Note: the PDK is modified. The flow below ran on ASAP7 with modified .lib files, in which the cells' delays, pin capacitances and power were randomly rescaled. The results are therefore not those of the original ASAP7. The other PDK files (.lef, .gds, wire RC) are unchanged.

`src/rtl/uart_rx_if.sv`:
```
// Receive-side bundle of uart_rx: line, frame format, consumer handshake and
// received word with status. The master is the surrounding system (line,
// baud tick, format, consumer); the slave is the receiver.
interface uart_rx_if;
  logic       tick;
  logic       rx;
  logic [1:0] data_bit_num;
  logic       stop_bit_num;
  logic       parity_en;
  logic       parity_type;
  logic       rx_ack;
  logic [7:0] rx_data;
  logic       rx_done;
  logic       parity_err;
  logic       frame_err;
  logic       overrun_err;
  logic       rts_n;

  modport master (
    output tick, rx, data_bit_num, stop_bit_num, parity_en, parity_type, rx_ack,
    input  rx_data, rx_done, parity_err, frame_err, overrun_err, rts_n
  );

  modport slave (
    input  tick, rx, data_bit_num, stop_bit_num, parity_en, parity_type, rx_ack,
    output rx_data, rx_done, parity_err, frame_err, overrun_err, rts_n
  );
endinterface

```
`src/rtl/uart_rx.sv`:
```
// UART receiver: oversampled start detection, LSB-first deserialisation of
// 5..8 data bits with optional parity and 1 or 2 stop bits, status flags and
// rts_n flow control for back-to-back use with uart_tx.
module uart_rx #(
  parameter int OVERSAMPLE = 16
) (
  input logic     clk,
  input logic     rst_n,
  uart_rx_if.slave bus
);
  localparam int            CW      = $clog2(OVERSAMPLE);
  localparam logic [CW-1:0] HALF_M1 = CW'(OVERSAMPLE / 2 - 1);
  localparam logic [CW-1:0] FULL_M1 = CW'(OVERSAMPLE - 1);

  typedef enum logic [2:0] {IDLE, START, DATA, PARITY, STOP} state_e;

  state_e        state_q, state_d;
  logic          rx_meta_q, rxs_q;
  logic [CW-1:0] tick_cnt_q, tick_cnt_d;
  logic [2:0]    bit_cnt_q, bit_cnt_d;
  logic [7:0]    shift_q, shift_d;
  logic [1:0]    fmt_bits_q, fmt_bits_d;
  logic          fmt_stop2_q, fmt_stop2_d;
  logic          fmt_par_en_q, fmt_par_en_d;
  logic          fmt_par_odd_q, fmt_par_odd_d;
  logic          par_bit_q, par_bit_d;
  logic          stop_err_q, stop_err_d;
  logic          armed_q, armed_d;
  logic          frame_end;

  logic [7:0]    rx_data_q, rx_data_d;
  logic          done_q, done_d;
  logic          parity_err_q, parity_err_d;
  logic          frame_err_q, frame_err_d;
  logic          overrun_q, overrun_d;
  logic          rts_q, rts_d;
  logic [7:0]    data_aligned;

  // Two-flop synchroniser for the asynchronous serial line.
  // NOTE: both flops reset to the idle level so reset never looks like a start bit.
  always_ff @(posedge clk or negedge rst_n) begin
    if (!rst_n) begin
      rx_meta_q <= 1'b1;
      rxs_q     <= 1'b1;
    end else begin
      // NOTE: non-blocking assignments so every flop samples pre-edge values.
      rx_meta_q <= bus.rx;
      rxs_q     <= rx_meta_q;
    end
  end

  // FSM state and frame datapath registers.
  always_ff @(posedge clk or negedge rst_n) begin
    if (!rst_n) begin
      state_q       <= IDLE;
      tick_cnt_q    <= '0;
      bit_cnt_q     <= '0;
      shift_q       <= '0;
      fmt_bits_q    <= '0;
      fmt_stop2_q   <= 1'b0;
      fmt_par_en_q  <= 1'b0;
      fmt_par_odd_q <= 1'b0;
      par_bit_q     <= 1'b0;
      stop_err_q    <= 1'b0;
      armed_q       <= 1'b0;
    end else begin
      state_q       <= state_d;
      tick_cnt_q    <= tick_cnt_d;
      bit_cnt_q     <= bit_cnt_d;
      shift_q       <= shift_d;
      fmt_bits_q    <= fmt_bits_d;
      fmt_stop2_q   <= fmt_stop2_d;
      fmt_par_en_q  <= fmt_par_en_d;
      fmt_par_odd_q <= fmt_par_odd_d;
      par_bit_q     <= par_bit_d;
      stop_err_q    <= stop_err_d;
      armed_q       <= armed_d;
    end
  end

  // Next-state logic: everything here advances only on oversample ticks.
  always_comb begin
    // NOTE: defaults first so no path leaves a variable unassigned (no latches).
    state_d       = state_q;
    tick_cnt_d    = tick_cnt_q;
    bit_cnt_d     = bit_cnt_q;
    shift_d       = shift_q;
    fmt_bits_d    = fmt_bits_q;
    fmt_stop2_d   = fmt_stop2_q;
    fmt_par_en_d  = fmt_par_en_q;
    fmt_par_odd_d = fmt_par_odd_q;
    par_bit_d     = par_bit_q;
    stop_err_d    = stop_err_q;
    armed_d       = armed_q;
    frame_end     = 1'b0;
    if (bus.tick) begin
      unique case (state_q)
        IDLE: begin
          if (rxs_q) begin
            armed_d = 1'b1;
          end else if (armed_q) begin
            // Falling edge after a seen high level: freeze the frame format.
            state_d       = START;
            tick_cnt_d    = '0;
            bit_cnt_d     = '0;
            stop_err_d    = 1'b0;
            fmt_bits_d    = bus.data_bit_num;
            fmt_stop2_d   = bus.stop_bit_num;
            fmt_par_en_d  = bus.parity_en;
            fmt_par_odd_d = bus.parity_type;
          end
        end
        START: begin
          if (tick_cnt_q == HALF_M1) begin
            tick_cnt_d = '0;
            state_d    = rxs_q ? IDLE : DATA;
          end else begin
            tick_cnt_d = tick_cnt_q + 1'b1;
          end
        end
        DATA: begin
          if (tick_cnt_q == FULL_M1) begin
            tick_cnt_d = '0;
            shift_d    = {rxs_q, shift_q[7:1]};
            if (bit_cnt_q == {1'b0, fmt_bits_q} + 3'd4) begin
              bit_cnt_d = '0;
              state_d   = fmt_par_en_q ? PARITY : STOP;
            end else begin
              bit_cnt_d = bit_cnt_q + 3'd1;
            end
          end else begin
            tick_cnt_d = tick_cnt_q + 1'b1;
          end
        end
        PARITY: begin
          if (tick_cnt_q == FULL_M1) begin
            tick_cnt_d = '0;
            par_bit_d  = rxs_q;
            state_d    = STOP;
          end else begin
            tick_cnt_d = tick_cnt_q + 1'b1;
          end
        end
        STOP: begin
          if (tick_cnt_q == FULL_M1) begin
            tick_cnt_d = '0;
            if (!rxs_q) stop_err_d = 1'b1;
            if (bit_cnt_q[0] == fmt_stop2_q) begin
              // Leave mid-stop-bit; a low last stop (break) disarms start detection.
              state_d   = IDLE;
              bit_cnt_d = '0;
              armed_d   = rxs_q;
              frame_end = 1'b1;
            end else begin
              bit_cnt_d = bit_cnt_q + 3'd1;
            end
          end else begin
            tick_cnt_d = tick_cnt_q + 1'b1;
          end
        end
        default: state_d = IDLE;
      endcase
    end
  end

  // Status next-state: frame results on completion, rts/overrun handshake.
  always_comb begin
    data_aligned = shift_q >> (2'd3 - fmt_bits_q);
    rx_data_d    = rx_data_q;
    parity_err_d = parity_err_q;
    frame_err_d  = frame_err_q;
    overrun_d    = overrun_q;
    rts_d        = rts_q;
    done_d       = frame_end;
    if (frame_end) begin
      rx_data_d    = data_aligned;
      parity_err_d = fmt_par_en_q && ((^data_aligned ^ par_bit_q) != fmt_par_odd_q);
      frame_err_d  = stop_err_d;
    end
    if (done_q) begin
      // A new frame always wins over a simultaneous acknowledge.
      overrun_d = rts_q & ~bus.rx_ack;
      rts_d     = 1'b1;
    end else if (bus.rx_ack && rts_q) begin
      rts_d = 1'b0;
    end
  end

  // Status registers.
  always_ff @(posedge clk or negedge rst_n) begin
    if (!rst_n) begin
      rx_data_q    <= '0;
      done_q       <= 1'b0;
      parity_err_q <= 1'b0;
      frame_err_q  <= 1'b0;
      overrun_q    <= 1'b0;
      rts_q        <= 1'b0;
    end else begin
      rx_data_q    <= rx_data_d;
      done_q       <= done_d;
      parity_err_q <= parity_err_d;
      frame_err_q  <= frame_err_d;
      overrun_q    <= overrun_d;
      rts_q        <= rts_d;
    end
  end

  // Outputs: during the rx_done cycle rts_n is already high and overrun
  // reflects whether the consumer acknowledges in that same cycle.
  always_comb begin
    bus.rx_data     = rx_data_q;
    bus.rx_done     = done_q;
    bus.parity_err  = parity_err_q;
    bus.frame_err   = frame_err_q;
    bus.overrun_err = done_q ? (rts_q & ~bus.rx_ack) : overrun_q;
    bus.rts_n       = rts_q | done_q;
  end
endmodule

```
`src/flat_wrapper.sv`:
```
// flat-port wrapper written by rule: the top's interface ports become plain ports
module uart_rx_flat 
#(
  parameter int OVERSAMPLE = 16
)
  (clk, rst_n, bus_tick, bus_rx, bus_data_bit_num, bus_stop_bit_num, bus_parity_en, bus_parity_type, bus_rx_ack, bus_rx_data, bus_rx_done, bus_parity_err, bus_frame_err, bus_overrun_err, bus_rts_n);
  uart_rx_if bus_i ();
  input logic clk;
  input logic rst_n;
  input wire logic [$bits(bus_i.tick)-1:0] bus_tick;
  input wire logic [$bits(bus_i.rx)-1:0] bus_rx;
  input wire logic [$bits(bus_i.data_bit_num)-1:0] bus_data_bit_num;
  input wire logic [$bits(bus_i.stop_bit_num)-1:0] bus_stop_bit_num;
  input wire logic [$bits(bus_i.parity_en)-1:0] bus_parity_en;
  input wire logic [$bits(bus_i.parity_type)-1:0] bus_parity_type;
  input wire logic [$bits(bus_i.rx_ack)-1:0] bus_rx_ack;
  output wire logic [$bits(bus_i.rx_data)-1:0] bus_rx_data;
  output wire logic [$bits(bus_i.rx_done)-1:0] bus_rx_done;
  output wire logic [$bits(bus_i.parity_err)-1:0] bus_parity_err;
  output wire logic [$bits(bus_i.frame_err)-1:0] bus_frame_err;
  output wire logic [$bits(bus_i.overrun_err)-1:0] bus_overrun_err;
  output wire logic [$bits(bus_i.rts_n)-1:0] bus_rts_n;
  assign bus_i.tick = bus_tick;
  assign bus_i.rx = bus_rx;
  assign bus_i.data_bit_num = bus_data_bit_num;
  assign bus_i.stop_bit_num = bus_stop_bit_num;
  assign bus_i.parity_en = bus_parity_en;
  assign bus_i.parity_type = bus_parity_type;
  assign bus_i.rx_ack = bus_rx_ack;
  assign bus_rx_data = bus_i.rx_data;
  assign bus_rx_done = bus_i.rx_done;
  assign bus_parity_err = bus_i.parity_err;
  assign bus_frame_err = bus_i.frame_err;
  assign bus_overrun_err = bus_i.overrun_err;
  assign bus_rts_n = bus_i.rts_n;
  uart_rx #(.OVERSAMPLE(OVERSAMPLE)) u_core (.clk(clk), .rst_n(rst_n), .bus(bus_i));
endmodule
```
`config.mk`:
```
export PLATFORM = asap7
export DESIGN_NAME = uart_rx_flat
export DESIGN_NICKNAME = d
export VERILOG_FILES = /design/src/rtl/uart_rx_if.sv /design/src/rtl/uart_rx.sv /design/src/flat_wrapper.sv
export SDC_FILE = /design/constraint.sdc
export NUM_CORES = 1
export LEC_CHECK = 0
export BC_NLDM_LIB_FILES = /design/modified/asap7sc7p5t_AO_RVT_FF_nldm_211120.lib /design/modified/asap7sc7p5t_INVBUF_RVT_FF_nldm_220122.lib /design/modified/asap7sc7p5t_OA_RVT_FF_nldm_211120.lib /design/modified/asap7sc7p5t_SIMPLE_RVT_FF_nldm_211120.lib /design/modified/asap7sc7p5t_SEQ_RVT_FF_nldm_220123.lib
export BUFFER_PORTS_ARGS = -buffer_cell BUFx2_ASAP7_75t_R
export CAP_MARGIN = 40
export CORE_MARGIN = 0.5
export CORE_UTILIZATION = 37
export CORNER = BC
export DETAILED_ROUTE_END_ITERATION = 10
export GPL_ROUTABILITY_DRIVEN = 1
export GPL_TIMING_DRIVEN = 0
export MAX_ROUTING_LAYER = M5
export PLACE_DENSITY = 0.63
export SYNTH_ARGS = -nofsm -noshare
export SYNTH_HDL_FRONTEND = slang
export SYNTH_SLANG_ARGS = --single-unit
```
`constraint.sdc`:
```
# times in ps, capacitances in fF
create_clock -name clk -period 470 [get_ports clk]
set_input_delay 70.5 -clock clk [delete_from_list [all_inputs] [get_ports clk]]
set_output_delay 70.5 -clock clk [all_outputs]
set_load 0.5 [all_outputs]
```
`asap7_excerpts/config.mk`:
```
# Excerpt of asap7/config.mk
# A value set with ?= is a default, which the design's own settings replace.
export DONT_USE_CELLS          = *x1p*_ASAP7* *xp*_ASAP7*
export DONT_USE_CELLS          += SDF* ICG*
export IO_PLACER_H             ?= M4
export IO_PLACER_V             ?= M5
export PLACE_DENSITY ?= 0.60
export MIN_ROUTING_LAYER       ?= M2
export MIN_CLK_ROUTING_LAYER   ?= M4
export MAX_ROUTING_LAYER       ?= M7
```
`asap7_excerpts/tech.lef`:
```
# Excerpt of asap7/lef/asap7_tech_1x_201209.lef
LAYER M2
  TYPE ROUTING ;
  DIRECTION HORIZONTAL ;
  WIDTH 0.018 ;
  PITCH 0.045 0.036 ;
END M2
LAYER M3
  TYPE ROUTING ;
  DIRECTION VERTICAL ;
  PITCH 0.036 ;
  WIDTH 0.018 ;
END M3
LAYER M4
  TYPE ROUTING ;
  DIRECTION HORIZONTAL ;
  PITCH 0.048 ;
  WIDTH 0.024 ;
END M4
LAYER M5
  TYPE ROUTING ;
  DIRECTION VERTICAL ;
  PITCH 0.048 ;
  WIDTH 0.024 ;
END M5
LAYER M6
  TYPE ROUTING ;
  DIRECTION HORIZONTAL ;
  PITCH 0.064 ;
  WIDTH 0.032 ;
END M6
LAYER M7
  TYPE ROUTING ;
  DIRECTION VERTICAL ;
  PITCH 0.064 ;
  WIDTH 0.032 ;
  TYPE ROUTING ;
  DIRECTION VERTICAL ;
END M7
# Excerpt of asap7/lef/asap7sc7p5t_28_R_1x_220121a.lef
SITE asap7sc7p5t
  CLASS CORE ;
  SIZE 0.054 BY 0.270 ;
END asap7sc7p5t
```
`asap7_excerpts/setRC.tcl`:
```
# Excerpt of asap7/setRC.tcl
# kohm/um and fF/um, for estimates until the routed wires are extracted.
set_layer_rc -layer M2 -resistance 4.62311E-02 -capacitance 1.84542E-01
set_layer_rc -layer M3 -resistance 3.63251E-02 -capacitance 1.53955E-01
set_layer_rc -layer M4 -resistance 2.03083E-02 -capacitance 1.89434E-01
set_layer_rc -layer M5 -resistance 1.93005E-02 -capacitance 1.71593E-01
set_layer_rc -layer M6 -resistance 1.18619E-02 -capacitance 1.76146E-01
set_layer_rc -layer M7 -resistance 1.25311E-02 -capacitance 1.47030E-01
set_wire_rc -signal -resistance 3.23151E-02 -capacitance 1.73323E-01
set_wire_rc -clock -resistance 5.13971E-02 -capacitance 1.44549E-01
```
`asap7_excerpts/modified/cells.lib`:
```
/* Modified .lib (not the original ASAP7 values) */
/* An excerpt, not the whole library; the values are the modified ones that the flow read. It holds,
   for a selection of cell families, the type with the most instances after synthesis of the first
   run. It also covers part of the worst setup path after layout of the first run. Some of that
   path's arcs have their delay table, with only the index points near the path's slews and loads.
   Where several tables fit an arc's edges, the slowest sets its delay; tables that set no delay on
   this path are left out. Further tables are examples, with their first few index points only. All
   files have the units and conditions of the first. Other cells, attributes and tables are omitted.
   */
/* /design/modified/asap7sc7p5t_AO_RVT_FF_nldm_211120.lib (modified) */
library (asap7sc7p5t_AO_RVT_FF_nldm_211120) {
  delay_model : table_lookup;
  capacitive_load_unit (1,ff);
  leakage_power_unit : "1pW";
  time_unit : "1ps";
  voltage_unit : "1V";
  nom_voltage : 0.77;
  lu_table_template (delay_template_7x7_x1) {
    variable_1 : input_net_transition;
    variable_2 : total_output_net_capacitance;
  }
  cell (AO21x1_ASAP7_75t_R) {
    area : 0.08748;
    leakage_power () {
      value : 67.2524;
    }
    pin (Y) {
      direction : output;
      function : "(A1 * A2) + (B)";
      timing () {
        related_pin : "A1";
        timing_sense : positive_unate;
        timing_type : combinational;
        cell_rise (delay_template_7x7_x1) {
          index_1 ("5, 10, 20");
          index_2 ("0.72, 1.44");
          values ( \
            "7.01413, 8.30809", \
            "7.51357, 8.80964", \
            "8.34047, 9.66025" \
          );
        }
      }
    }
    pin (A1) {
      direction : input;
      capacitance : 0.657208;
      rise_capacitance : 0.657208;
      fall_capacitance : 0.648293;
    }
    pin (A2) {
      direction : input;
      capacitance : 0.672223;
      rise_capacitance : 0.672223;
      fall_capacitance : 0.672041;
    }
    pin (B) {
      direction : input;
      capacitance : 0.672531;
      rise_capacitance : 0.664427;
      fall_capacitance : 0.672531;
    }
  }
}
/* /design/modified/asap7sc7p5t_INVBUF_RVT_FF_nldm_220122.lib (modified) */
library (asap7sc7p5t_INVBUF_RVT_FF_nldm_211120) {
  lu_table_template (delay_template_7x7_x1) {
    variable_1 : input_net_transition;
    variable_2 : total_output_net_capacitance;
  }
  cell (BUFx2_ASAP7_75t_R) {
    area : 0.0729;
    leakage_power () {
      value : 81.7599;
    }
    pin (Y) {
      direction : output;
      function : "A";
      timing () {
        related_pin : "A";
        timing_sense : positive_unate;
        timing_type : combinational;
        cell_rise (delay_template_7x7_x1) {
          index_1 ("10, 20, 40");
          index_2 ("1.44, 2.88");
          values ( \
            "12.65, 14.6801", \
            "15.0548, 17.0722", \
            "18.3196, 20.4019" \
          );
        }
      }
    }
    pin (A) {
      direction : input;
      capacitance : 0.623205;
      rise_capacitance : 0.623205;
      fall_capacitance : 0.622842;
    }
  }
  cell (INVx1_ASAP7_75t_R) {
    area : 0.04374;
    leakage_power () {
      value : 28.7023;
    }
    pin (Y) {
      direction : output;
      function : "!A";
      timing () {
        related_pin : "A";
        timing_sense : negative_unate;
        timing_type : combinational;
        cell_rise (delay_template_7x7_x1) {
          index_1 ("5, 10");
          index_2 ("0.72, 1.44");
          values ( \
            "3.4492, 4.76071", \
            "4.43076, 5.87751" \
          );
        }
      }
    }
    pin (A) {
      direction : input;
      capacitance : 0.772599;
      rise_capacitance : 0.772556;
      fall_capacitance : 0.772599;
    }
  }
}
/* /design/modified/asap7sc7p5t_OA_RVT_FF_nldm_211120.lib (modified) */
library (asap7sc7p5t_OA_RVT_FF_nldm_211120) {
  lu_table_template (delay_template_7x7_x1) {
    variable_1 : input_net_transition;
    variable_2 : total_output_net_capacitance;
  }
  power_lut_template (power_template_7x7_x1) {
    variable_1 : input_transition_time;
    variable_2 : total_output_net_capacitance;
  }
  cell (OA21x2_ASAP7_75t_R) {
    area : 0.10206;
    leakage_power () {
      value : 113.657;
    }
    pin (Y) {
      direction : output;
      function : "(A1 * B) + (A2 * B)";
      internal_power () {
        related_pin : "B";
        when : "(!A1 * A2)";
        rise_power (power_template_7x7_x1) {
          index_1 ("5, 10, 20");
          index_2 ("1.44, 2.88");
          values ( \
            "0.30954, 0.323865", \
            "0.301129, 0.314503", \
            "0.294349, 0.303919" \
          );
        }
      }
    }
    pin (A1) {
      direction : input;
      capacitance : 0.674009;
      rise_capacitance : 0.665031;
      fall_capacitance : 0.674009;
    }
    pin (A2) {
      direction : input;
      capacitance : 0.706854;
      rise_capacitance : 0.706854;
      fall_capacitance : 0.706779;
    }
    pin (B) {
      direction : input;
      capacitance : 0.69359;
      rise_capacitance : 0.69359;
      fall_capacitance : 0.685885;
    }
  }
  cell (OAI21x1_ASAP7_75t_R) {
    area : 0.11664;
    pin (Y) {
      direction : output;
      function : "(!A1 * !A2) + (!B)";
      timing () {
        related_pin : "B";
        timing_sense : negative_unate;
        timing_type : combinational;
        when : "(!A1 * A2)";
        cell_rise (delay_template_7x7_x1) {
          index_1 ("5, 10, 20");
          index_2 ("0.72, 1.44, 2.88");
          values ( \
            "4.87652, 5.98768, 8.17887", \
            "6.23199, 7.6437, 9.98132", \
            "8.10995, 10.0301, 13.0843" \
          );
        }
      }
    }
    pin (A1) {
      direction : input;
      capacitance : 1.35074;
      rise_capacitance : 1.35074;
      fall_capacitance : 1.33516;
    }
    pin (A2) {
      direction : input;
      capacitance : 1.17602;
      rise_capacitance : 1.17459;
      fall_capacitance : 1.17602;
    }
    pin (B) {
      direction : input;
      capacitance : 1.50299;
      rise_capacitance : 1.50231;
      fall_capacitance : 1.50299;
    }
  }
}
/* /design/modified/asap7sc7p5t_SIMPLE_RVT_FF_nldm_211120.lib (modified) */
library (asap7sc7p5t_SIMPLE_RVT_FF_nldm_250407) {
  lu_table_template (delay_template_7x7) {
    variable_1 : input_net_transition;
    variable_2 : total_output_net_capacitance;
  }
  power_lut_template (power_template_7x7) {
    variable_1 : input_transition_time;
    variable_2 : total_output_net_capacitance;
  }
  cell (AND3x1_ASAP7_75t_R) {
    area : 0.08748;
    cell_leakage_power : 49.6514;
    leakage_power () {
      value : 49.6514;
    }
    pin (Y) {
      direction : output;
      function : "(A * B * C)";
      timing () {
        related_pin : "A";
        timing_sense : positive_unate;
        timing_type : combinational;
        cell_rise (delay_template_7x7) {
          index_1 ("5, 10");
          index_2 ("0.72, 1.44");
          values ( \
            "15.2327, 17.7084", \
            "16.4471, 18.909" \
          );
        }
      }
    }
    pin (A) {
      direction : input;
      capacitance : 0.75132;
      rise_capacitance : 0.750285;
      fall_capacitance : 0.75132;
    }
    pin (B) {
      direction : input;
      capacitance : 0.704314;
      rise_capacitance : 0.704314;
      fall_capacitance : 0.691467;
    }
    pin (C) {
      direction : input;
      capacitance : 0.74223;
      rise_capacitance : 0.74223;
      fall_capacitance : 0.7285;
    }
  }
  cell (NAND2x1_ASAP7_75t_R) {
    area : 0.08748;
    cell_leakage_power : 92.739;
    leakage_power () {
      value : 92.739;
    }
    pin (Y) {
      direction : output;
      function : "(!A) + (!B)";
      timing () {
        related_pin : "A";
        timing_sense : negative_unate;
        timing_type : combinational;
        cell_rise (delay_template_7x7) {
          index_1 ("5, 10");
          index_2 ("0.72, 1.44, 2.88");
          values ( \
            "4.88561, 6.14704, 8.59906", \
            "5.91821, 7.18717, 9.65588" \
          );
        }
      }
      internal_power () {
        related_pin : "B";
        rise_power (power_template_7x7) {
          index_1 ("5, 10");
          index_2 ("0.72, 1.44, 2.88");
          values ( \
            "0.292661, 0.319973, 0.344963", \
            "0.266924, 0.29062, 0.318182" \
          );
        }
      }
    }
    pin (A) {
      direction : input;
      capacitance : 1.13293;
      rise_capacitance : 1.13293;
      fall_capacitance : 1.09758;
    }
    pin (B) {
      direction : input;
      capacitance : 1.13458;
      rise_capacitance : 1.13289;
      fall_capacitance : 1.13458;
    }
  }
  cell (NOR2x1_ASAP7_75t_R) {
    area : 0.08748;
    cell_leakage_power : 49.5427;
    leakage_power () {
      value : 49.5427;
    }
    pin (Y) {
      direction : output;
      function : "(!A * !B)";
      timing () {
        related_pin : "A";
        timing_sense : negative_unate;
        timing_type : combinational;
        cell_rise (delay_template_7x7) {
          index_1 ("5, 10, 20");
          index_2 ("0.72, 1.44");
          values ( \
            "6.93307, 8.86336", \
            "8.1784, 10.1703", \
            "9.78279, 12.1577" \
          );
        }
      }
    }
    pin (A) {
      direction : input;
      capacitance : 1.19838;
      rise_capacitance : 1.15803;
      fall_capacitance : 1.19838;
    }
    pin (B) {
      direction : input;
      capacitance : 1.21461;
      rise_capacitance : 1.21461;
      fall_capacitance : 1.21245;
    }
  }
  cell (OR3x1_ASAP7_75t_R) {
    area : 0.08748;
    cell_leakage_power : 61.1576;
    leakage_power () {
      value : 61.1576;
    }
    pin (Y) {
      direction : output;
      function : "(A) + (B) + (C)";
      timing () {
        related_pin : "C";
        timing_sense : positive_unate;
        timing_type : combinational;
        cell_fall (delay_template_7x7) {
          index_1 ("10, 20, 40");
          index_2 ("1.44, 2.88, 5.76");
          values ( \
            "14.3831, 17.0232, 21.6028", \
            "15.4315, 18.0728, 22.6564", \
            "17.0654, 19.783, 24.4314" \
          );
        }
      }
    }
    pin (A) {
      direction : input;
      capacitance : 0.542567;
      rise_capacitance : 0.542567;
      fall_capacitance : 0.541548;
    }
    pin (B) {
      direction : input;
      capacitance : 0.508945;
      rise_capacitance : 0.499212;
      fall_capacitance : 0.508945;
    }
    pin (C) {
      direction : input;
      capacitance : 0.536402;
      rise_capacitance : 0.525525;
      fall_capacitance : 0.536402;
    }
  }
  cell (TIEHIx1_ASAP7_75t_R) {
    area : 0.04374;
    cell_leakage_power : 0.596744;
    leakage_power () {
      value : 0.596744;
    }
    pin (H) {
      direction : output;
      function : "1";
    }
  }
  cell (XOR2x2_ASAP7_75t_R) {
    area : 0.16038;
    cell_leakage_power : 165.606;
    leakage_power () {
      value : 165.606;
    }
    pin (Y) {
      direction : output;
      function : "(A * !B) + (!A * B)";
      timing () {
        related_pin : "A";
        timing_sense : non_unate;
        timing_type : combinational;
        cell_rise (delay_template_7x7) {
          index_1 ("5, 10");
          index_2 ("1.44, 2.88, 5.76");
          values ( \
            "20.4197, 22.705, 26.5953", \
            "21.7168, 24.0057, 27.8952" \
          );
        }
      }
    }
    pin (A) {
      direction : input;
      capacitance : 0.926118;
      rise_capacitance : 0.854409;
      fall_capacitance : 0.926118;
    }
    pin (B) {
      direction : input;
      capacitance : 1.00602;
      rise_capacitance : 1.00602;
      fall_capacitance : 0.999936;
    }
  }
}
/* /design/modified/asap7sc7p5t_SEQ_RVT_FF_nldm_220123.lib (modified) */
library (asap7sc7p5t_SEQ_RVT_FF_nldm_220123) {
  lu_table_template (delay_template_7x7) {
    variable_1 : input_net_transition;
    variable_2 : total_output_net_capacitance;
  }
  power_lut_template (passive_power_template_7x1) {
    variable_1 : input_transition_time;
  }
  cell (DFFASRHQNx1_ASAP7_75t_R) {
    area : 0.37908;
    leakage_power () {
      value : 137.283;
    }
    pin (QN) {
      direction : output;
      function : "IQN";
      timing () {
        related_pin : "CLK";
        timing_sense : non_unate;
        timing_type : rising_edge;
        cell_fall (delay_template_7x7) {
          index_1 ("20, 40");
          index_2 ("2.88, 5.76, 11.52");
          values ( \
            "42.9232, 51.0132, 64.0605", \
            "46.3988, 54.4953, 67.5506" \
          );
        }
      }
    }
    pin (CLK) {
      direction : input;
      capacitance : 0.417616;
      rise_capacitance : 0.417616;
      fall_capacitance : 0.417455;
      internal_power () {
        when : "(!D * !RESETN * !SETN * !QN)";
        rise_power (passive_power_template_7x1) {
          index_1 ("5, 10, 20");
          values ( \
            "0.30774, 0.303287, 0.298974" \
          );
        }
      }
    }
    pin (D) {
      direction : input;
      capacitance : 0.517446;
      rise_capacitance : 0.517446;
      fall_capacitance : 0.515024;
    }
    pin (RESETN) {
      direction : input;
      capacitance : 0.666414;
      rise_capacitance : 0.666414;
      fall_capacitance : 0.664251;
    }
    pin (SETN) {
      direction : input;
      capacitance : 0.966502;
      rise_capacitance : 0.964551;
      fall_capacitance : 0.966502;
    }
    ff (IQN,IQNN) {
      clear : "!SETN";
      clocked_on : "CLK";
      next_state : "!D";
      preset : "!RESETN";
    }
  }
}
```
The following results are with the modified .lib, not the original.
# Yosys cells after proc, flatten, opt, wreduce, memory -nomap -nowiden
# Cells that the tools add are included.
# classes
n_bitwise	5
reduce_logical	16
muxes	40
n_shift	1
addsub	4
eq_ne	18
# ops
cell	count
$mux 3	15
$mux 4	4
$ne 2x1->1 const B	8
$mux 1	15
$pmux 3 s5	1
$pmux 4 s3	1
$pmux 3 s3	1
$reduce_and 9->1	1
$reduce_and 4->1	2
$reduce_xor 8->1	1
$shr 8x2->8	1
$eq 3x2->1 const B	2
$reduce_and 3->1	2
$reduce_and 6->1	1
$reduce_bool 3->1	2
$reduce_and 5->1	1
$add 4x1->4 const B	1
$eq 4x3->1 const B	1
$eq 4x4->1 const B	1
$pmux 1 s2	2
$reduce_bool 2->1	2
$add 2x3->3 const B	1
$add 3x1->3 const B	1
$eq 3x1->1 const B	1
other kinds (14)	16
# word_totals
wordCells	103
input_bits	10
output_inout_bits	13
reg_bits	41

# Depth between registers and ports, before layout
# Gate-level depths: netlist of the first run.
# logic_depth
word_depth	6
ltp_mapped	8
depth_no_buf	7

# Worst setup path after synthesis of the first run
# OpenSTA, ideal clock, no wires.
# synth_timing
kind	reg2reg
startpoint	reg u_core.fmt_bits_q[0]
endpoint	reg u_core.parity_err_q, in the netlist u_core.bus.parity_err
t_required_ps	457.9
path_buffers	1
stages_incl_launch_ff	9
t_arrival_ps	159.6
path_slack_ps	298.3
path_cell_list	DFFASRHQNx1 BUFx6f NAND2x1 OA211x2 AO21x1 XNOR2x2 XNOR2x1 XNOR2x1 AO22x2
# synth_via
elab_chain_len	6
# synth_lines
element	line	text
from (decl)	uart_rx.sv:22	logic [1:0] fmt_bits_q, fmt_bits_d;
from (signal assigned)	uart_rx.sv:71	fmt_bits_q <= fmt_bits_d;
$sub 2x2->2	uart_rx.sv:168	data_aligned = shift_q >> (2'd3 - fmt_bits_q);
$shr 8x2->8	uart_rx.sv:168	
$reduce_xor 8->1	uart_rx.sv:177	parity_err_d = fmt_par_en_q && ((^data_aligned ^ par_bit_q) != fmt_par_odd_q);
$xor 1x1->1	uart_rx.sv:177	
$ne 1x1->1	uart_rx.sv:177	
$logic_and 1x1->1	uart_rx.sv:177	
to (signal assigned)	uart_rx.sv:201	parity_err_q <= parity_err_d;
to (decl)	uart_rx.sv:33	logic parity_err_q, parity_err_d;
# Every way passes these cells.
# A chain may end at the register's enable or synchronous reset.

# Final worst setup path of the first run
# layout_timing
startpoint	reg u_core.done_q, in the netlist u_core.bus.rx_done
endpoint	out bus_overrun_err
# layout_via
elab_chain_len	1
# layout_lines
element	line	text
from (decl)	uart_rx.sv:32	logic done_q, done_d;
from (signal assigned)	uart_rx.sv:200	done_q <= done_d;
$mux 1	uart_rx.sv:215	bus.overrun_err = done_q ? (rts_q & ~bus.rx_ack) : overrun_q;
to (decl)	flat_wrapper.sv:21	output wire logic [$bits(bus_i.overrun_err)-1:0] bus_overrun_err;
# Every way passes these cells.

# Cells and area after synthesis of the first run, for the excerpt's cell types
# synth_cell_usage
cell_type	count	total_area_um2
DFFASRHQNx1	41	15.542
INVx1	34	1.487
OA21x2	32	3.266
NAND2x1	26	2.274
AO21x1	19	1.662
OAI21x1	11	1.283
AND3x1	9	0.787
NOR2x1	8	0.700
OR3x1	7	0.612
BUFx2	6	0.437
XOR2x2	5	0.802
TIEHIx1	1	0.044
types not in the excerpt (20)	48	6.065
all cells	247	34.963

# Slew, load and delay along the final worst setup path of the first run
# Extracted parasitics: loads include the wires, and delays are computed at the effective capacitance, not at the whole load.
# layout_launch
kind	reg2out
launch_clk_at_ps	32.8
# layout_path_arcs
cell_type	arc	edges	input_wire_delay_ps	input_slew_ps	load_fF	arc_delay_ps	t_out_ps
DFFASRHQNx1	CLK->QN	rise->fall	0.0	20.1	4.16	46.4	79.2
OR3x1	C->Y	fall->fall	0.3	29.0	1.62	16.4	95.9
OAI21x1	B->Y	fall->rise	0.1	8.4	1.36	6.9	103.0
BUFx2	A->Y	rise->rise	0.1	15.7	0.61	12.9	116.0
# layout_capture
t_arrival_ps	116.0
t_required_ps	399.5
path_slack_ps	283.5

The following results are with the modified .lib, not the original.
==> results.py, run 1 <==
metrics = {
    "status": {
        "status": "finished, final reports clean",
    },
    "clocking": {
        "clk_pin_slew_ps": 22,
        "clock_latency_ps": 34,
        "cts_buffers": 5,
        "cts_hold_buf": 0,
        "cts_tree": "built",
        "cts_setup_buffers": 0,
        "root_buffer": "BUFx2",
        "cts_buffer_depth": 2,
        "htree_levels": 2,
        "cts.sinks": 41,
        "cts_resized": 0,
    },
    "critical_path": {
        "crit_end": "bus_overrun_err",
        "worstReg2RegEnd": "u_core.bus.parity_err$_DFFE_PN0P_",
        "crit_path_start_kind": "register",
        "critPathCaptureType": "output port",
        "worstRegToRegCells": 8,
        "worstPathRequired_ps": 400,
        "timing.rr.start": "u_core.fmt_bits_q[0]$_DFFE_PN0P_",
        "cp.arrival_ps": 116,
        "rrSetupSlack_ps": 288,
        "critPathKind": "reg2out",
        "critPathMaxFanout": 4,
        "startpoint": "u_core.bus.rx_done$_DFF_PN0_",
    },
    "detailed_routing": {
        "drt_iter0_markers": 30,
        "drt-total-wl_um": 548,
        "vias": 2288,
        "post_drt_wl_per_cell_um": 1.42,
        "route.detailed.drc": 0,
        "ant_nets": 0,
        "via_per_inst": 5.91,
        "dr.pass1.iters": 3,
    },
    "final_layout": {
        "syn2layout_area_growth_pct": 17.1,
        "num-nets-final": 326,
        "fin_area_um2": 40.9,
        "layout_common_cells": "41 x DFFASRHQNx1, 41 x TIEHIx1, 36 x INVx1",
        "fin_util_pct": 44.8,
        "num_antenna_cells": 0,
        "drive_gt1_share_pct": 31.5,
    },
    "floorplanning": {
        "core_area_um2": 91.3,
        "chipWidth_um": 10.7,
        "num_rows": 35,
        "initial_core_util_pct": 38.3,
        "chipHeight_um": 10.7,
        "die-area_um2": 115,
        "io_pins": 23,
    },
    "synth": {
        "syn_inst": 247,
        "yosysWarnings": 1,
        "syn_area_um2": 35.0,
        "seq_area_frac_synth_pct": 44.5,
        "ys_seq_elements": 41,
        "synth_cell_types": 32,
        "avgSynthCellArea_um2": 0.142,
    },
    "timing": {
        "post-route-period-util_pct": 39.7,
        "fmax_ghz": 5.36,
        "maxSlewHeadroom_pct": 67.3,
        "fin_tns_setup_ps": 0,
        "rsz0062_at_grt": "no",
        "finalMaxSlewViolations": 0,
        "finalHoldViolations": 0,
        "worst_pin_slew_ps": 105,
        "period_minus_slack_ps": 187,
        "skew_ps": 3.36,
        "timing.hold.ws_ps": 25.4,
        "finalSetupViolations": 0,
    },
    "grt": {
        "grt_max_degree": 42,
        "grt_first_pass_wirelength_um": 926,
        "grt_overflow": 0,
        "grt_usage_pct": 8.18,
        "grt_pass1_vias": 2049,
    },
    "hold_path": {
        "holdPathStages": 1,
        "hold_path.class": "reg2reg",
    },
    "power_and_ir_drop": {
        "power.leakage_uw": 0.0191,
        "powerDensity_nw_per_um2": 16000,
        "power_uw": 655,
        "ir_drop_v": 0.00456,
    },
    "run": {
        "cap_violations": 0,
    },
    "placed_design": {
        "hpwl_um": 408,
        "dpl_cell_area_um2": 40.4,
        "routabilityCongestion": 0.513,
        "portBuffers": 22,
    },
}
## power breakdown
group          leakage (uW)  internal, uW  total, uW  switching, uW
combinational        0.0155           258        432            175
clock              0.000315          25.4       62.8           37.4
sequential          0.00335           132        160           28.3
total                0.0191           415        655            240
## state kept, by name (all words and copies together), names as in the netlist
name                   flops
u_core.rx_meta_q           1
u_core.fmt_stop2_q         1
u_core.state_q             3
u_core.bus.rx_done         1
u_core.overrun_q           1
u_core.rts_q               1
u_core.armed_q             1
u_core.rxs_q               1
u_core.shift_q             8
u_core.bus.frame_err       1
u_core.bit_cnt_q           3
u_core.stop_err_q          1
u_core.fmt_par_en_q        1
u_core.bus.parity_err      1
u_core.fmt_par_odd_q       1
u_core.par_bit_q           1
u_core.tick_cnt_q          4
u_core.fmt_bits_q          2
u_core.bus.rx_data         8
## cells in the mapped netlist, drive strengths merged
| cell type | count | area share (%) |
|---|---|---|
| DFFASRHQN | 41 | 44 |
| INV | 34 | 4.3 |
| OA21 | 32 | 9.3 |
| NAND2 | 27 | 6.9 |
| AO21 | 19 | 4.8 |
| BUF | 12 | 3.2 |
| OAI21 | 11 | 3.7 |
| AND3 | 9 | 2.3 |
| NOR2 | 8 | 2.0 |
| OA211 | 7 | 2.3 |
| OR3 | 7 | 1.8 |
| XNOR2 | 7 | 3.3 |
| XOR2 | 6 | 2.8 |
| AND2 | 5 | 1.4 |
| OR4 | 5 | 1.5 |
| AOI21 | 3 | 1.0 |
| OR2 | 3 | 0.75 |
| AO32 | 2 | 0.67 |
| OAI22 | 2 | 0.83 |
| OR5 | 2 | 0.67 |
| AND4 | 1 | 0.33 |
| AND5 | 1 | 0.83 |
| AO22 | 1 | 0.42 |
| NAND3 | 1 | 0.46 |
| TIEHI | 1 | 0.13 |
## per-layer routing
layer	vias to the layer above	routed length [um]	global-route usage [%]	share of wire, %
M1	914	-	-	-
M2	1258	238	15.9	43
M3	107	259	12.0	47
M4	9	41	1.55	7.5
M5	0	8	1.46	1.5
M6	0	0	-	0
M7	-	0	-	0
## worst min-delay path by stage
stage / slack [ps] / from / end
3_5_place_dp: 25 / u_core.rx_meta_q$_DFF_PN1_ / u_core.rxs_q$_DFF_PN1_
5_1_grt: 26 / u_core.rx_meta_q$_DFF_PN1_ / u_core.rxs_q$_DFF_PN1_
4_1_cts: 25 / u_core.rx_meta_q$_DFF_PN1_ / u_core.rxs_q$_DFF_PN1_
2_1_floorplan: 25 / u_core.rx_meta_q$_DFF_PN1_ / u_core.rxs_q$_DFF_PN1_
3_3_place_gp: 25 / u_core.rx_meta_q$_DFF_PN1_ / u_core.rxs_q$_DFF_PN1_
6_report: 25 / u_core.rx_meta_q$_DFF_PN1_ / u_core.rxs_q$_DFF_PN1_
## logic make-up (layout without fill, tap and decap cells)
logic type,after synthesis,in the layout,synth area share (%)
buffers and inverters,46,76,7.42
xor gates and xnor gates,13,13,6.13
DFF,41,41,44.5
and+or+nand+nor,69,69,18.8
AOI/OAI and AO/OA,77,77,23.0
other,1,41,0.125
## critical path, stage by stage (launching register included)
cell	delay (ps)
DFFASRHQNx1	46
OR3x1	16
OAI21x1	7
BUFx2	13
## area by class of cell
type / instances / area (um^2)
plain buffers: 12 / 1.11
clock buffers: 6 / 0.481
clock inverters: 2 / 0.0875
fillers: 505 / 50.4
inverters: 34 / 1.49
multi-input cells: 159 / 16.8
flip-flops and latches: 41 / 15.5
well taps: 70 / 2.04
tie cells: 41 / 1.79
repair buffers: 22 / 1.60
## metrics by stage
step,instances,setup WS (ps)
2_1_floorplan,287,298
3_3_place_gp,379,278
3_5_place_dp,379,278
4_1_cts,387,282
5_1_grt,387,279
6_report,387,283
No activity file was read; power rests on OpenSTA's default activity.
==> inputs of run 2 (changes only) <==
--- a/config.mk
+++ b/config.mk
@@ -5,6 +5,7 @@
 export SDC_FILE = /design/constraint.sdc
 export NUM_CORES = 1
 export LEC_CHECK = 0
+export ABC_AREA = 1
 export BC_NLDM_LIB_FILES = /design/modified/asap7sc7p5t_AO_RVT_FF_nldm_211120.lib /design/modified/asap7sc7p5t_INVBUF_RVT_FF_nldm_220122.lib /design/modified/asap7sc7p5t_OA_RVT_FF_nldm_211120.lib /design/modified/asap7sc7p5t_SIMPLE_RVT_FF_nldm_211120.lib /design/modified/asap7sc7p5t_SEQ_RVT_FF_nldm_220123.lib
 export BUFFER_PORTS_ARGS = -buffer_cell BUFx2_ASAP7_75t_R
 export CAP_MARGIN = 40
@@ -15,7 +16,7 @@
 export GPL_ROUTABILITY_DRIVEN = 1
 export GPL_TIMING_DRIVEN = 0
 export MAX_ROUTING_LAYER = M5
-export PLACE_DENSITY = 0.63
+export PLACE_DENSITY = 0.64
 export SYNTH_ARGS = -nofsm -noshare
 export SYNTH_HDL_FRONTEND = slang
 export SYNTH_SLANG_ARGS = --single-unit
==> constraint.sdc (replaced) <==
# times in ps, capacitances in fF
create_clock -name clk -period 149 [get_ports clk]
set_input_delay 22.35 -clock clk [delete_from_list [all_inputs] [get_ports clk]]
set_output_delay 22.35 -clock clk [all_outputs]
set_load 0.5 [all_outputs]
The following results are with the modified .lib, not the original.
==> run 2 against run 1 <==
Compared with the run above: power rose to 3.9 times the previous value; flip-flop and latch count unchanged; routed wire length up 14%; utilization up 1.6 points; synthesized cell count up 21%; hold slack worse by 23 ps; the flow now finishes with violations (setup timing).
==> results.py, run 2 <==
metrics = {
    "floorplanning": {
        "core_area_um2": 105,
        "chipWidth_um": 11.3,
        "num_rows": 38,
        "die-area_um2": 128,
        "io_pins": 23,
        "chipHeight_um": 11.3,
        "initial_core_util_pct": 37.5,
    },
    "clocking": {
        "clk_pin_slew_ps": 23,
        "cts_buffer_depth": 2,
        "htree_levels": 2,
        "clock_latency_ps": 35,
        "cts_tree": "built",
        "cts_buffers": 5,
        "root_buffer": "BUFx2",
        "cts.sinks": 41,
    },
    "final_layout": {
        "fill_cells": 573,
        "final_common_cell": "INVx1",
        "final_cells": 476,
        "layout_common_cells": "50 x INVx1, 41 x DFFASRHQNx1, 41 x TIEHIx1",
        "num-nets-final": 409,
        "syn2layout_area_growth_pct": 23.6,
        "fin_area_um2": 48.9,
        "num_antenna_cells": 0,
        "drive_gt1_share_pct": 32.5,
    },
    "hold_path": {
        "hold_path.class": "in2reg",
    },
    "synth": {
        "async_flop_share_pct": 100,
        "synth_common_cells": "51 x INVx1, 45 x NAND2x1, 41 x DFFASRHQNx1",
        "yosysWarnings": 1,
        "syn_inst": 299,
        "synth_cell_types": 31,
        "syn_area_um2": 39.5,
        "avgSynthCellArea_um2": 0.132,
        "ys_seq_elements": 41,
        "yosys-top-cells-area": "DFFASRHQNx1 39%, NAND2x1 10%, AO21x1 7.1%, AOI21x1 6.8%, INVx1 5.6%",
        "yosysMostFrequentCell": "INVx1",
        "synth_top_cell_area_share_pct": 39.3,
        "seq_area_frac_synth_pct": 39.3,
        "synth.largest_area_cell": "DFFASRHQNx1",
        "ys.flop_type": "DFFASRHQNx1",
    },
    "grt": {
        "grt_usage_pct": 8.46,
        "grt_max_degree": 42,
        "grt_pass1_vias": 2465,
        "grt_overflow": 0,
        "grt_first_pass_wirelength_um": 1060,
    },
    "detailed_routing": {
        "dr.pass1.iters": 2,
        "drt_iter0_markers": 47,
        "post_drt_wl_per_cell_um": 1.31,
        "drt-total-wl_um": 622,
        "vias": 2620,
        "via_per_inst": 5.50,
        "ant_nets": 0,
        "route.detailed.drc": 0,
    },
    "critical_path": {
        "worstPathRequired_ps": 173,
        "critPathKind": "reg2reg",
        "cp.arrival_ps": 175,
        "critPathMaxFanout": 8,
        "critPathCaptureType": "register",
        "crit_path_start_kind": "register",
    },
    "timing": {
        "post-route-period-util_pct": 101,
        "rsz0062_at_grt": "yes",
        "finalSetupViolations": 4,
        "finalHoldViolations": 0,
        "period_minus_slack_ps": 151,
        "skew_ps": 2.95,
        "worst_pin_slew_ps": 99.8,
        "fmax_ghz": 6.62,
        "finalMaxSlewViolations": 0,
        "maxSlewHeadroom_pct": 68.8,
        "fin_tns_setup_ps": -3.34,
        "setup_slack_ps": -1.99,
    },
    "run": {
        "cap_violations": 0,
    },
    "placed_design": {
        "hpwl_um": 455,
        "dpl.cell_count": 437,
        "portBuffers": 22,
        "dpl_cell_area_um2": 45.1,
        "routabilityCongestion": 0.543,
    },
    "status": {
        "status": "finished with violations",
        "failed_checks": "setup timing",
    },
    "power_and_ir_drop": {
        "powerDensity_nw_per_um2": 52900,
        "power.leakage_uw": 0.0250,
        "ir_drop_v": 0.0142,
    },
}
==> run 2: layout make-up <==
cell class              count  area (um^2)  share of cell area (%)
plain buffers               8         1.24                    2.54
clock buffers               7        0.598                    1.22
clock inverters             1       0.0729                   0.149
inverters                  59         2.80                    5.73
multi-input cells         189         20.3                    41.5
flip-flops and latches     41         15.5                    31.8
well taps                  76         2.22                    4.53
tie cells                  41         1.79                    3.67
repair buffers             54         4.33                    8.86
==> run 2: layer usage <==
layer	track usage, %	wire length [um]	part of all wire (%)
M5	1.76	11	1.8
M4	1.45	34	5.5
M2	15.6	262	42
M7	-	0	0
M6	-	0	0
M3	13.0	313	50
==> run 2: path summary, 6_finish.rpt <==
check                                            startpoint                           endpoint  slack (ps)  cells past startpoint
setup / recovery           u_core.fmt_bits_q[0]$_DFFE_PN0P_  u_core.bus.parity_err$_DFFE_PN0P_          -2                     13
hold / removal                              bus_parity_type   u_core.fmt_par_odd_q$_DFFE_PN0P_           2                      3
hold reg to reg                  u_core.rx_meta_q$_DFF_PN1_             u_core.rxs_q$_DFF_PN1_          26                      1
min in group asynchronous                             rst_n   u_core.tick_cnt_q[2]$_DFFE_PN0P_           3                      1
max in group asynchronous                             rst_n         u_core.rx_meta_q$_DFF_PN1_         107                      1
setup reg to reg           u_core.fmt_bits_q[0]$_DFFE_PN0P_  u_core.bus.parity_err$_DFFE_PN0P_          -2                     13
==> run 2: cells by family after synthesis <==
kind of cell	after synthesis	share of synthesized area (%)
buffers and inverters	68	10.4
other	1	0.111
flip-flops	41	39.3
AO/OA/AOI/OAI	74	19.4
AND/OR/NAND/NOR	106	27.0
XOR/XNOR	9	3.84
==> run 2: timing repair <==
item,CTS,global route
setup endpoints to repair,23,22
resized for setup,11,4
hold buffers,8,1
setup buffers,13,10
pin swaps,7,5
endpoints found under the hold margin,7,1
==> run 2: stage by stage <==
stage                     setup WS (ps)  power [uW]  hold slack (ps)  util, %
after detailed placement          -9.33        2110             23.6     42.8
after global placement            -8.41        2100             23.7     42.8
after floorplan                  -0.125        1990            0.685        -
after CTS                         -1.69        2510             1.32     45.5
final                             -1.99        2590             2.30     46.4
after global routing              -8.84        2690            0.360     46.4
==> run 2: where the power goes <==
part / internal (uW) / switching [uW]
combinational: 902 / 993
clock: 101 / 134
sequential: 386 / 70.9
==> run 2: critical path, cell delays in order (launching register included) <==
cell	delay (ps)
DFFASRHQNx1	41
BUFx3	17
INVx4	9
NAND2x1	7
NAND2x2	7
AOI21x1	6
AOI21x1	5
INVx1	6
NAND2x2	7
XNOR2x1	14
NAND2x1	5
AOI21x1	5
INVx1	4
NAND2x1	4
==> inputs of run 3 (changes only) <==
--- a/config.mk
+++ b/config.mk
@@ -5,7 +5,6 @@
 export SDC_FILE = /design/constraint.sdc
 export NUM_CORES = 1
 export LEC_CHECK = 0
-export ABC_AREA = 1
 export BC_NLDM_LIB_FILES = /design/modified/asap7sc7p5t_AO_RVT_FF_nldm_211120.lib /design/modified/asap7sc7p5t_INVBUF_RVT_FF_nldm_220122.lib /design/modified/asap7sc7p5t_OA_RVT_FF_nldm_211120.lib /design/modified/asap7sc7p5t_SIMPLE_RVT_FF_nldm_211120.lib /design/modified/asap7sc7p5t_SEQ_RVT_FF_nldm_220123.lib
 export BUFFER_PORTS_ARGS = -buffer_cell BUFx2_ASAP7_75t_R
 export CAP_MARGIN = 40
@@ -16,7 +15,7 @@
 export GPL_ROUTABILITY_DRIVEN = 1
 export GPL_TIMING_DRIVEN = 0
 export MAX_ROUTING_LAYER = M5
-export PLACE_DENSITY = 0.64
+export PLACE_DENSITY = 0.65
 export SYNTH_ARGS = -nofsm -noshare
 export SYNTH_HDL_FRONTEND = slang
 export SYNTH_SLANG_ARGS = --single-unit
The following results are with the modified .lib, not the original.
==> run 3 against run 2 <==
Compared with the run above: the run still ends with setup timing unresolved; largest cell class unchanged; largest power group unchanged; critical path type unchanged; critical endpoint unchanged; die area is 11% lower; critical path depth fell by 5; utilization grew 2.4 points; clock power fell by 14%; clock-buffer cell count down 1; sequential power grew 9.4%; flip-flop and latch count is the same.
==> results.py, run 3 (same netlist as run 1, synthesis figures left out) <==
metrics = {
    "status": {
        "status": "finished with violations",
        "failed_checks": "setup timing",
    },
    "run": {
        "cap_violations": 0,
    },
    "timing": {
        "maxSlewHeadroom_pct": 66.7,
        "skew_ps": 3.62,
        "post-route-period-util_pct": 117,
        "worst_pin_slew_ps": 107,
        "finalHoldViolations": 0,
        "finalSetupViolations": 23,
        "finalMaxSlewViolations": 0,
        "setup_slack_ps": -24.6,
        "timing.hold.ws_ps": 2.02,
        "period_minus_slack_ps": 174,
        "fmax_ghz": 5.76,
        "rsz0062_at_grt": "yes",
    },
    "critical_path": {
        "critPathMaxFanout": 3,
        "startpoint": "u_core.fmt_bits_q[0]$_DFFE_PN0P_",
        "crit_path_start_kind": "register",
        "critPathKind": "reg2reg",
        "worstPathRequired_ps": 172,
        "crit_chain": "BUFx3 > NAND2x1 > OA211x2 > AO21x1 > XNOR2x2 > XNOR2x1 > XNOR2x1 > AO22x2",
        "worstReg2RegEnd": "u_core.bus.parity_err$_DFFE_PN0P_",
        "worstRegToRegCells": 8,
        "cpMaxStageDelayCell": "DFFASRHQNx1",
        "cp.arrival_ps": 196,
        "rrSetupSlack_ps": -25,
        "timing.rr.start": "u_core.fmt_bits_q[0]$_DFFE_PN0P_",
        "critPathCaptureType": "register",
        "critPathMostFrequentCell": "XNOR2x1",
        "critPathMaxStageDelay_ps": 44,
    },
    "placed_design": {
        "routabilityCongestion": 0.510,
        "portBuffers": 22,
        "hpwl_um": 407,
    },
    "hold_path": {
        "holdPathStages": 2,
        "hold_path.startpoint": "bus_parity_type",
        "hold_path.class": "in2reg",
        "whs_endpoint": "u_core.fmt_par_odd_q$_DFFE_PN0P_",
    },
    "detailed_routing": {
        "post_drt_wl_per_cell_um": 1.41,
        "vias": 2411,
        "wl_m2_um": 243,
        "ant_nets": 0,
        "via_per_inst": 5.82,
        "drt_iter0_markers": 62,
        "wl_m4_um": 35,
        "dr_wl_m3_um": 296,
        "drt-total-wl_um": 584,
        "route.detailed.drc": 0,
        "dr.pass1.iters": 3,
    },
    "clocking": {
        "cts_tree": "built",
        "cts_buffer_depth": 2,
        "cts_buffers": 5,
        "root_buffer": "BUFx2",
        "clock_latency_ps": 35,
        "clk_pin_slew_ps": 21,
        "htree_levels": 2,
        "cts.sinks": 41,
    },
    "floorplanning": {
        "io_pins": 23,
        "chipHeight_um": 10.7,
        "core_area_um2": 91.3,
        "chipWidth_um": 10.7,
        "num_rows": 35,
        "die-area_um2": 115,
        "initial_core_util_pct": 38.3,
    },
    "final_layout": {
        "layout_common_cells": "41 x DFFASRHQNx1, 41 x TIEHIx1, 34 x BUFx2",
        "fin_util_pct": 48.8,
        "num-nets-final": 353,
        "syn2layout_area_growth_pct": 27.4,
        "fill_cells": 479,
        "num_antenna_cells": 0,
        "drive_gt1_share_pct": 39.8,
    },
    "power_and_ir_drop": {
        "powerDensity_nw_per_um2": 51200,
        "ir_drop_v": 0.0171,
        "power.leakage_uw": 0.0236,
    },
    "grt": {
        "grt_usage_pct": 8.64,
        "grt_pass1_vias": 2246,
        "grt_overflow": 0,
        "grt_first_pass_wirelength_um": 975,
        "grt_max_degree": 42,
    },
}
[run 3: cell types whose count changed in the layout (fill, tap and decap cells not counted), sizes merged, moves of 4 or more]
cell / delta
INV: -24
OA21: +25
AND3: +8
OA211: +7
XOR2: +4
AOI21: -20
NAND2: -29
AO21: -17
NAND3: -4
AND2: -7
OR3: +6
NOR2: -14
OAI21: +8
[run 3: what timing repair did]
item,4_1_cts,5_1_grt
gates cloned,0,1
hold endpoints to repair,2,1
pin swaps,9,8
gates resized for setup,16,10
setup endpoints to repair,33,32
setup buffers,18,6
hold buffers,3,1
[run 3: layout make-up]
type / instances / area [um^2] / area share [%]
clock buffers: 6 / 0.481 / 1.08
clock inverters: 2 / 0.0875 / 0.196
flip-flops and latches: 41 / 15.5 / 34.9
multi-input cells: 160 / 17.3 / 38.9
tie cells: 41 / 1.79 / 4.02
plain buffers: 10 / 1.24 / 2.78
repair buffers: 50 / 4.52 / 10.1
well taps: 70 / 2.04 / 4.58
inverters: 34 / 1.53 / 3.44
[run 3: how the worst max path moves through the flow]
stage                                             end  slack [ps]  cells after the start
finish              u_core.bus.parity_err$_DFFE_PN0P_         -25                      8
global route        u_core.bus.parity_err$_DFFE_PN0P_         -28                      8
CTS                 u_core.bus.parity_err$_DFFE_PN0P_         -24                      8
detailed placement  u_core.bus.parity_err$_DFFE_PN0P_         -29                      8
global placement    u_core.bus.parity_err$_DFFE_PN0P_         -28                      8
floorplan           u_core.bus.parity_err$_DFFE_PN0P_         -22                      8
[run 3: report_power, final]
group	internal (uW)	switching, uW	leakage, uW	total (uW)
logic	977	602	0.0199	1580
clock network	80.1	121	0.000315	201
registers	416	83.9	0.00335	500
[run 3: routing by layer]
layer	vias to the layer above	global-route usage, %	part of all wire, %
M1	967	-	-
M2	1341	15.6	42
M3	93	13.5	51
M4	10	1.62	6.0
M5	0	1.68	1.5
M6	0	-	0
M7	-	-	0
[run 3: stage by stage]
| stage | setup WS [ps] | area (um^2) | TNS [ps] | power, uW | instances |
|---|---|---|---|---|---|
| 2_1_floorplan | -22.1 | 37.0 | -158 | 1770 | 287 |
| 3_3_place_gp | -27.8 | 40.6 | -304 | 1870 | 379 |
| 3_5_place_dp | -28.5 | 40.6 | -316 | 1880 | 379 |
| 4_1_cts | -23.8 | 43.8 | -207 | 2240 | 408 |
| 5_1_grt | -28.1 | 44.6 | -291 | 2360 | 414 |
| 6_report | -24.6 | 44.6 | -201 | 2280 | 414 |
[run 3: worst max-delay path, delay by kind of cell (launching register included)]
family                 cells  cell delay, ps
flip-flops                 1              44
buffers and inverters      1              17
AND/OR/NAND/NOR            1               5
XOR/XNOR                   3              48
AO/OA/AOI/OAI              3              47
